$ cat config.mk
export PLATFORM = ihp-sg13g2
export DESIGN_NAME = fetch_ctrl_flat
export DESIGN_NICKNAME = d
export VERILOG_FILES = /design/src/rtl/fetch_ctrl_pkg.sv /design/src/rtl/fetch_ctrl_if.sv /design/src/rtl/fetch_ctrl_pc_reg.sv /design/src/rtl/fetch_ctrl.sv /design/src/flat_wrapper.sv
export SDC_FILE = /design/constraint.sdc
export NUM_CORES = 1
export LEC_CHECK = 0
export BUFFER_PORTS_ARGS = -buffer_cell sg13g2_buf_1
export CAP_MARGIN = 0
export CORE_AREA = 20 20 134 137
export CTS_CLUSTER_DIAMETER = 60
export DETAILED_ROUTE_END_ITERATION = 8
export DIE_AREA = 0 0 154 157
export GPL_TIMING_DRIVEN = 0
export PLACE_DENSITY = 0.78
export RECOVER_POWER = 50
export SYNTH_ARGS = -nofsm -noshare
export SYNTH_HDL_FRONTEND = slang
export SYNTH_SLANG_ARGS = --single-unit
$ cat constraint.sdc
create_clock -name clk -period 1.8 [get_ports clk]
set_input_delay 0.18 -clock clk [delete_from_list [all_inputs] [get_ports clk]]
set_output_delay 0.18 -clock clk [all_outputs]
set_load 0.05 [all_outputs]
$ cat src/rtl/fetch_ctrl_pkg.sv
// -----------------------------------------------------------------------------
// fetch_ctrl_pkg
//   Shared definitions for the instruction-fetch sequencer: word width,
//   instruction length, default PC step and the sequencer state encoding.
// -----------------------------------------------------------------------------
package fetch_ctrl_pkg;

  localparam int WORD            = 32;
  localparam int INSTR_LEN       = 4;
  localparam int PC_STEP_DEFAULT = INSTR_LEN;

  typedef logic [WORD-1:0] word_t;

  // Two-bit state encoding of the fetch sequencer.
  typedef enum logic [1:0] {
    FC_BOOT = 2'd0,
    FC_RUN  = 2'd1,
    FC_HALT = 2'd2
  } fc_state_e;

endpackage : fetch_ctrl_pkg

$ cat src/rtl/fetch_ctrl_if.sv
// -----------------------------------------------------------------------------
// fetch_ctrl_if
//   Bundle between the hazard/branch logic (master) and the fetch sequencer
//   (slave).
//   master drives : stall, pc_src, branch_target, halt_req, resume
//   slave drives  : pc, fetch_valid, flush, fault, fetch_count
// -----------------------------------------------------------------------------
interface fetch_ctrl_if
  import fetch_ctrl_pkg::*;
();

  logic        stall;
  logic        pc_src;
  word_t       branch_target;
  logic        halt_req;
  logic        resume;

  word_t       pc;
  logic        fetch_valid;
  logic        flush;
  logic        fault;
  logic [31:0] fetch_count;

  modport master (
    output stall, pc_src, branch_target, halt_req, resume,
    input  pc, fetch_valid, flush, fault, fetch_count
  );

  modport slave (
    input  stall, pc_src, branch_target, halt_req, resume,
    output pc, fetch_valid, flush, fault, fetch_count
  );

endinterface : fetch_ctrl_if

$ cat src/rtl/fetch_ctrl_pc_reg.sv
// -----------------------------------------------------------------------------
// fetch_ctrl_pc_reg
//   WORD-wide register with asynchronous active-high reset to RESET_VAL and a
//   load enable. Holds the program counter of the fetch sequencer.
//   Ports: clk, reset, load (capture d this edge), d (next value), q (value).
// -----------------------------------------------------------------------------
module fetch_ctrl_pc_reg
  import fetch_ctrl_pkg::*;
#(
  parameter word_t RESET_VAL = '0
) (
  input  logic  clk,
  input  logic  reset,
  input  logic  load,
  input  word_t d,
  output word_t q
);

  // NOTE: clocked state is written with non-blocking assignments so every
  // register samples pre-edge values regardless of process ordering.
  always_ff @(posedge clk or posedge reset) begin
    if (reset)     q <= RESET_VAL;
    else if (load) q <= d;
  end

endmodule : fetch_ctrl_pc_reg

$ cat src/rtl/fetch_ctrl.sv
// -----------------------------------------------------------------------------
// fetch_ctrl
//   Instruction-fetch sequencer. Owns the PC and each cycle holds it, steps it
//   by PC_STEP, or redirects it to a branch target. Provides a boot delay of
//   BOOT_CYCLES, halt/resume, a flush pulse for IF/ID and a sticky fault for
//   misaligned branch targets.
//   Ports: clk, reset (async, active-high), bus (fetch_ctrl_if.slave):
//     in : stall, pc_src, branch_target, halt_req, resume
//     out: pc, fault, fetch_count (registered); fetch_valid, flush (comb)
// -----------------------------------------------------------------------------
module fetch_ctrl
  import fetch_ctrl_pkg::*;
#(
  parameter word_t       RESET_PC    = '0,
  parameter int unsigned BOOT_CYCLES = 4,
  parameter word_t       PC_STEP     = word_t'(PC_STEP_DEFAULT)
) (
  input  logic         clk,
  input  logic         reset,
  fetch_ctrl_if.slave  bus
);

  localparam logic [7:0] BOOT_LAST = 8'(BOOT_CYCLES - 1);

  fc_state_e   state_q, state_d;
  logic [7:0]  boot_cnt_q;
  logic        fault_q;
  logic [31:0] fetch_count_q;
  word_t       pc_q, pc_d;

  logic        misaligned;
  logic        fetch_valid, flush, pc_load, count_inc, fault_set;

  assign misaligned = |bus.branch_target[1:0];

  // State register.
  always_ff @(posedge clk or posedge reset) begin
    if (reset) state_q <= FC_BOOT;
    else       state_q <= state_d;
  end

  // Next-state logic.
  // NOTE: every combinational output gets a default before the case so no
  // path leaves it unassigned and no latch is inferred.
  always_comb begin
    state_d = state_q;
    unique case (state_q)
      FC_BOOT: if (boot_cnt_q == BOOT_LAST) state_d = FC_RUN;
      FC_RUN:  if (bus.halt_req || (bus.pc_src && misaligned)) state_d = FC_HALT;
      FC_HALT: if (bus.resume && !fault_q) state_d = FC_RUN;
      default: state_d = FC_BOOT;
    endcase
  end

  // Output / datapath-control logic. Only RUN acts on the inputs; halt_req
  // outranks a branch, and a branch outranks stall.
  always_comb begin
    fetch_valid = 1'b0;
    flush       = 1'b0;
    fault_set   = 1'b0;
    pc_load     = 1'b0;
    pc_d        = pc_q + PC_STEP;
    if (state_q == FC_RUN) begin
      fetch_valid = !bus.stall && !bus.halt_req;
      if (!bus.halt_req) begin
        if (bus.pc_src) begin
          flush = 1'b1;
          if (misaligned) begin
            fault_set = 1'b1;
          end else begin
            pc_load = 1'b1;
            pc_d    = bus.branch_target;
          end
        end else if (!bus.stall) begin
          pc_load = 1'b1;
        end
      end
    end
    // A flushed fetch is wrong-path work and does not count.
    count_inc = fetch_valid && !flush;
  end

  // Boot counter, sticky fault and fetch counter.
  always_ff @(posedge clk or posedge reset) begin
    if (reset) begin
      boot_cnt_q    <= '0;
      fault_q       <= 1'b0;
      fetch_count_q <= '0;
    end else begin
      if (state_q == FC_BOOT) boot_cnt_q <= boot_cnt_q + 8'd1;
      if (fault_set)          fault_q <= 1'b1;
      if (count_inc)          fetch_count_q <= fetch_count_q + 32'd1;
    end
  end

  fetch_ctrl_pc_reg #(
    .RESET_VAL (RESET_PC)
  ) u_pc_reg (
    .clk   (clk),
    .reset (reset),
    .load  (pc_load),
    .d     (pc_d),
    .q     (pc_q)
  );

  assign bus.pc          = pc_q;
  assign bus.fetch_valid = fetch_valid;
  assign bus.flush       = flush;
  assign bus.fault       = fault_q;
  assign bus.fetch_count = fetch_count_q;

endmodule : fetch_ctrl

$ cat src/flat_wrapper.sv
// flat-port wrapper written by rule: the top's interface ports become plain ports
module fetch_ctrl_flat import fetch_ctrl_pkg::*;
#(
  parameter word_t       RESET_PC    = '0,
  parameter int unsigned BOOT_CYCLES = 4,
  parameter word_t       PC_STEP     = word_t'(PC_STEP_DEFAULT)
)
  (clk, reset, bus_stall, bus_pc_src, bus_branch_target, bus_halt_req, bus_resume, bus_pc, bus_fetch_valid, bus_flush, bus_fault, bus_fetch_count);
  fetch_ctrl_if bus_i ();
  input  logic clk;
  input  logic reset;
  input wire logic [$bits(bus_i.stall)-1:0] bus_stall;
  input wire logic [$bits(bus_i.pc_src)-1:0] bus_pc_src;
  input wire logic [$bits(bus_i.branch_target)-1:0] bus_branch_target;
  input wire logic [$bits(bus_i.halt_req)-1:0] bus_halt_req;
  input wire logic [$bits(bus_i.resume)-1:0] bus_resume;
  output wire logic [$bits(bus_i.pc)-1:0] bus_pc;
  output wire logic [$bits(bus_i.fetch_valid)-1:0] bus_fetch_valid;
  output wire logic [$bits(bus_i.flush)-1:0] bus_flush;
  output wire logic [$bits(bus_i.fault)-1:0] bus_fault;
  output wire logic [$bits(bus_i.fetch_count)-1:0] bus_fetch_count;
  assign bus_i.stall = bus_stall;
  assign bus_i.pc_src = bus_pc_src;
  assign bus_i.branch_target = bus_branch_target;
  assign bus_i.halt_req = bus_halt_req;
  assign bus_i.resume = bus_resume;
  assign bus_pc = bus_i.pc;
  assign bus_fetch_valid = bus_i.fetch_valid;
  assign bus_flush = bus_i.flush;
  assign bus_fault = bus_i.fault;
  assign bus_fetch_count = bus_i.fetch_count;
  fetch_ctrl #(.RESET_PC(RESET_PC), .BOOT_CYCLES(BOOT_CYCLES), .PC_STEP(PC_STEP)) u_core (.clk(clk), .reset(reset), .bus(bus_i));
endmodule
==> flow_summary.ini, run 1 <==
[global_routing]
track_usage_pct = 8.22
metal3_usage_pct = 12.9
grt-ovfl-total = 0
grt_most_used_layer = Metal2
use_metal4_pct = 0
use_metal2_pct = 21.1
grt_max_degree = 17
grt_pass1_vias = 3436
grt_pass1_wl_um = 22400
antenna_found_initial = 0

[critical_path]
worstReg2RegStart = u_core.state_q[1]
cp.required_ns = 2.01
r2r_setup_slack_ns = 0.17
cp_top_family = buffers and inverters
crit_buf_inv = 4
reg2reg_to = u_core.u_pc_reg.q[13]
startpoint_type = flop
path_max_fanout = 8
reg2reg_depth = 8
cp-startpoint = u_core.state_q[1]
crit_end = u_core.u_pc_reg.q[13]
endpoint_kind = flop
slowest_stage = dfrbpq_1
arrival_ns = 1.84
max_stage_delay_ns = 0.21
crit_type = flop to flop
path_cells = nand2b_2 -> nor4_1 -> buf_1 -> buf_1 -> buf_1 -> buf_1 -> a22oi_1 -> nand3_1
cp_common_cell = buf_1
path_depth = 8

[timing]
worst_pin_slew_ns = 0.399
holdWs_ns = 0.0169
fin_setup_tns_ns = 0
hold_violations = 0
period_share_pct = 90.6
timing.final.crit_period_ns = 1.63
fin_ws_ns = 0.168
setup_viol = 0
maxSlewHeadroom_pct = 84.1
fanout_violations = 1
clock_skew_ns = 0.00477
final_max_slew_viol_count = 0
max_freq_mhz = 613
rsz0062_at_grt = false

[run]
max_cap_viol_count = 0

[logic_synthesis]
syn_area_sq_um = 6830
synth.distinct_cells = 34
yosys_warnings = 1
syn_inst = 388
ys_ff_latch = 73
yosysSeqAreaShare_pct = 52.4
syn_area_per_cell_sq_um = 17.6

[outcome]
outcome = finished, violations left
violations = max-fanout violations

[die]
core_region_area_sq_um = 12900
die_y_um = 157
start_util_pct = 52.9
ioPinCount = 105
row_count = 30
dieArea_sq_um = 24200
die_w_um = 154
taps = 0

[finish]
stdcell_area_sq_um = 8310
area.growth.synth_to_final_pct = 21.7
layout_commonest_cell = buf_1
final_cell_mix = buf_1 (140), dfrbpq_1 (73), nand3_1 (43), nand2_1 (41), xnor2_1 (31)
diodes = 0
nFillCells = 640
nets = 581
drive_gt1_share_pct = 4.93

[placed_design]
gp_congestion = 0.538
post_dp_cell_area_sq_um = 7760
io_buffers = 101
place_ws_ns = 0.113
hpwl_um = 11400

[pwr]
peakVddDrop_mv = 10.6
power_mw = 5.60
leakage_nw = 334
power.density_nw_per_um2 = 674

[cts]
cts_num_sinks = 73
path_clk_slew_ns = 0.03
cts-root-buf = buf_4
insertion_delay_ns = 0.33
clockBufferDepth = 2
cts_buffers = 17
cts_tree = built
cts_htree_levels = 4

[hold_path]
hold_path.class = primary input to flop

[routing]
ant_nets = 0
drt_pass1_iterations = 4
avgViaCountPerCell = 6.10
vias = 3342
drt_iter0_drc = 154
wirelength_um = 14200
drc_errors = 0
post_drt_wl_per_cell_um = 26.0
cell type report:
cell class | instances | area (sq um) | area share [%]
clock inverter | 7 | 38.1 | 0.459
tie | 2 | 14.5 | 0.175
clock buffer | 17 | 392 | 4.72
sequential | 73 | 3580 | 43.1
buffer | 15 | 120 | 1.44
multi-input combinational | 287 | 3060 | 36.8
inverter | 12 | 65.3 | 0.786
timing repair buffer | 135 | 1040 | 12.6
worst min-delay path: stages:
cell and delay [ns]:
buf_1 0.05, inv_1 0.03, a221oi_1 0.06
per-layer routing:
metal / vias up / routed length (um)
Metal4: 0 / 377
Metal5: - / 0
Metal2: 1536 / 7530
Metal1: 1739 / -
Metal3: 67 / 6320
cells by family (layout without fill, tap and decap cells):
| family | after synthesis | after routing | synth area share, % |
|---|---|---|---|
| buf+inv | 27 | 186 | 2.74 |
| other cells | 1 | 2 | 0.106 |
| mux | 5 | 5 | 1.33 |
| simple gates | 191 | 191 | 26.9 |
| flops | 73 | 73 | 52.4 |
| xor+xnor | 49 | 49 | 10.4 |
| compound gates | 42 | 42 | 6.13 |
metrics by stage:
step                      util [%]  cells
after floorplan                  -    389
after global routing          64.4    548
after CTS                     64.4    548
final                         64.4    548
after detailed placement      60.2    517
after global placement        58.6    490
worst min path at each step:
stage / endpoint / start / slack, ns / cells after the start
2_1_floorplan: u_core.boot_cnt_q[7] / u_core.boot_cnt_q[7] / 0.26 / 1
3_3_place_gp: u_core.bus.fetch_count[31] / u_core.bus.fetch_count[31] / 0.27 / 1
3_5_place_dp: u_core.bus.fetch_count[31] / u_core.bus.fetch_count[31] / 0.27 / 1
4_1_cts: u_core.u_pc_reg.q[11] / bus_branch_target[11] / 0.007 / 3
5_1_grt: u_core.u_pc_reg.q[11] / bus_branch_target[11] / 0.02 / 3
6_report: u_core.u_pc_reg.q[11] / bus_branch_target[11] / 0.02 / 3
report_power, final:
group          total, mW  switching, mW  internal, mW
Combinational       1.35          0.949         0.402
Sequential          3.13          0.311          2.82
Clock               1.12          0.435         0.681
Total               5.60           1.69          3.90
synth_stat cells:
master	n	area (sq um)
or4_1	3	43.5
mux2_1	5	90.7
or2_2	1	10.9
and4_1	9	131
nor3_1	4	36.3
xnor2_1	31	450
nand2_1	41	298
nor2b_1	1	9.07
and3_1	4	50.8
a221oi_1	1	14.5
buf_2	3	27.2
xor2_1	18	261
nor4_1	6	65.3
a21o_1	3	38.1
tielo	1	7.26
or2_1	2	18.1
nor2_1	18	131
nand4_1	20	218
buf_4	1	14.5
o21ai_1	21	191
nand3b_1	5	63.5
nand3_1	43	390
and2_1	12	109
nor2_2	2	21.8
inv_1	12	65.3
or3_1	6	76.2
a22oi_1	12	130
nor3_2	1	16.3
nor2b_2	1	12.7
dfrbpq_1	73	3580
nand2b_1	10	90.7
nor4_2	2	43.5
a21oi_1	5	45.4
buf_1	11	79.8
registers in the layout, summed over array words and instances, names as in the netlist:
register	cells
u_core.state_q	2
u_core.u_pc_reg.q	30
u_core.boot_cnt_q	8
u_core.bus.fault	1
u_core.bus.fetch_count	32
repair_timing:
action / in CTS / in global routing
setup buffers: 0 / 0
gates resized for setup: 0 / 1
hold buffers: 7 / 0
setup endpoints to repair: 0 / 3
hold endpoints to repair: 7 / 0
(Power assumes the default switching activity.)
==> run 2: changes to the inputs <==
==> constraint.sdc (replaced) <==
create_clock -name clk -period 1.8 [get_ports clk]
set_input_delay 0.36 -clock clk [delete_from_list [all_inputs] [get_ports clk]]
set_output_delay 0.36 -clock clk [all_outputs]
set_load 0.05 [all_outputs]
==> run 2 against run 1 <==
Net effect:
- the run still ends with max-fanout violations unresolved
- clock skew fell by 0.0027 ns
- register-to-register slack gained 0.05 ns
- sequential share of layout area grew 0.62 points
- global-route usage is 0.16 points higher
- non-clock buffer count is 7 lower
- via count decreased by 1.5%
- core utilization fell by 0.91 points
- die area unchanged
- sequential power barely moved
- critical path type is now flop to primary output
- critical endpoint is now bus_flush
- largest power group unchanged
==> flow_summary.ini, run 2 (synthesis results as in run 1) <==
[cts]
cts_num_sinks = 73
cts_buffers = 17
cts-root-buf = buf_4
clockBufferDepth = 2
cts_setup_buffers = 0
cts_tree = built
cts_htree_levels = 4
path_clk_slew_ns = 0.03
insertion_delay_ns = 0.33

[timing]
fin_ws_ns = 0.198
fanout_violations = 1
hold_violations = 0
clock_skew_ns = 0.00203
setup_viol = 0
period_share_pct = 89.0
max_freq_mhz = 624
rsz0062_at_grt = false
holdWs_ns = 0.179
final_max_slew_viol_count = 0
fin_setup_tns_ns = 0
maxSlewHeadroom_pct = 85.9
timing.final.crit_period_ns = 1.60
worst_pin_slew_ns = 0.353

[hold_path]
hold_path_end = u_core.u_pc_reg.q[2]
min_path_cells = 3
hold_path.class = primary input to flop
worstHoldStart = bus_branch_target[2]

[die]
die_w_um = 154
taps = 0
start_util_pct = 52.9
core_region_area_sq_um = 12900
die_y_um = 157
ioPinCount = 105
row_count = 30
dieArea_sq_um = 24200

[critical_path]
r2r_setup_slack_ns = 0.22
reg2reg_to = u_core.u_pc_reg.q[6]
arrival_ns = 1.24
path_max_fanout = 5
cp-startpoint = u_core.state_q[0]
crit_type = flop to primary output
startpoint_type = flop
cp.required_ns = 1.44
worstReg2RegStart = u_core.state_q[1]
endpoint_kind = primary output
reg2reg_depth = 8

[global_routing]
antenna_found_initial = 0
grt_pass1_vias = 3344
grt_max_degree = 17
track_usage_pct = 8.38
grt-ovfl-total = 0
grt_pass1_wl_um = 22800

[routing]
wirelength_um = 14500
avgViaCountPerCell = 6.09
drt_pass1_iterations = 4
drt_iter0_drc = 221
metal3_length_um = 6480
vias = 3293
post_drt_wl_per_cell_um = 26.7
wl_metal4_um = 398
wl_metal2_um = 7590
drc_errors = 0
ant_nets = 0

[finish]
finalNonFillerCells = 541
drive_gt1_share_pct = 4.99
layout_commonest_cell = buf_1
nets = 574
diodes = 0
largest_reg_flops = 32
nFillCells = 651
fin_util_pct = 63.5
final_cell_mix = buf_1 (139), dfrbpq_1 (73), nand3_1 (43), nand2_1 (41), xnor2_1 (31)
area.growth.synth_to_final_pct = 20.0
stdcell_area_sq_um = 8190

[pwr]
power.density_nw_per_um2 = 684
power_mw = 5.60
leakage_nw = 337
peakVddDrop_mv = 10.5

[placed_design]
io_buffers = 101
post_dp_cell_area_sq_um = 7760
place_ws_ns = 0.0135
gp_congestion = 0.557
dp.cells = 517
hpwl_um = 11400

[outcome]
violations = max-fanout violations
outcome = finished, violations left

[run]
max_cap_viol_count = 0
run 2: worst max-delay path by stage:
stage                                            end  slack, ns  cells after the start
after floorplan           u_core.bus.fetch_count[27]       0.34                      5
after global placement    u_core.bus.fetch_count[31]       0.18                      7
after detailed placement       u_core.u_pc_reg.q[20]       0.01                      9
after CTS                      u_core.u_pc_reg.q[20]       0.14                      8
after global routing            u_core.u_pc_reg.q[8]       0.05                      8
final                                      bus_flush       0.20                      4
run 2: power breakdown:
part | total, mW | switching, mW | internal, mW
registers | 3.13 | 0.312 | 2.82
clock network | 1.12 | 0.439 | 0.681
logic | 1.35 | 0.959 | 0.391
run 2: final cells by class:
type,instances,area (sq um),area share (%)
flip-flops and latches,73,3580,43.7
multi-input cells,287,3050,37.3
repair buffers,128,931,11.4
clock buffers,17,392,4.79
plain buffers,15,120,1.46
inverters,12,65.3,0.798
clock inverters,7,38.1,0.465
tie cells,2,14.5,0.177
run 2: routing by layer:
| layer | part of all wire [%] | GRT usage [%] | vias to the layer above |
|---|---|---|---|
| Metal2 | 52 | 22.0 | 1495 |
| Metal1 | - | - | 1729 |
| Metal4 | 2.8 | 0 | 0 |
| Metal3 | 45 | 12.8 | 69 |
| Metal5 | 0 | 0 | - |
run 2: critical path, cell delays in order (launching register included):
cell and delay (ns):
dfrbpq_1 0.21, nor2b_1 0.20, nand2b_1 0.15, nor2_1 0.11, buf_1 0.24
run 2: timing repair:
item,in CTS,in global routing
endpoints found under the setup margin,0,8
gates resized for setup,0,1
hold buffers,0,0
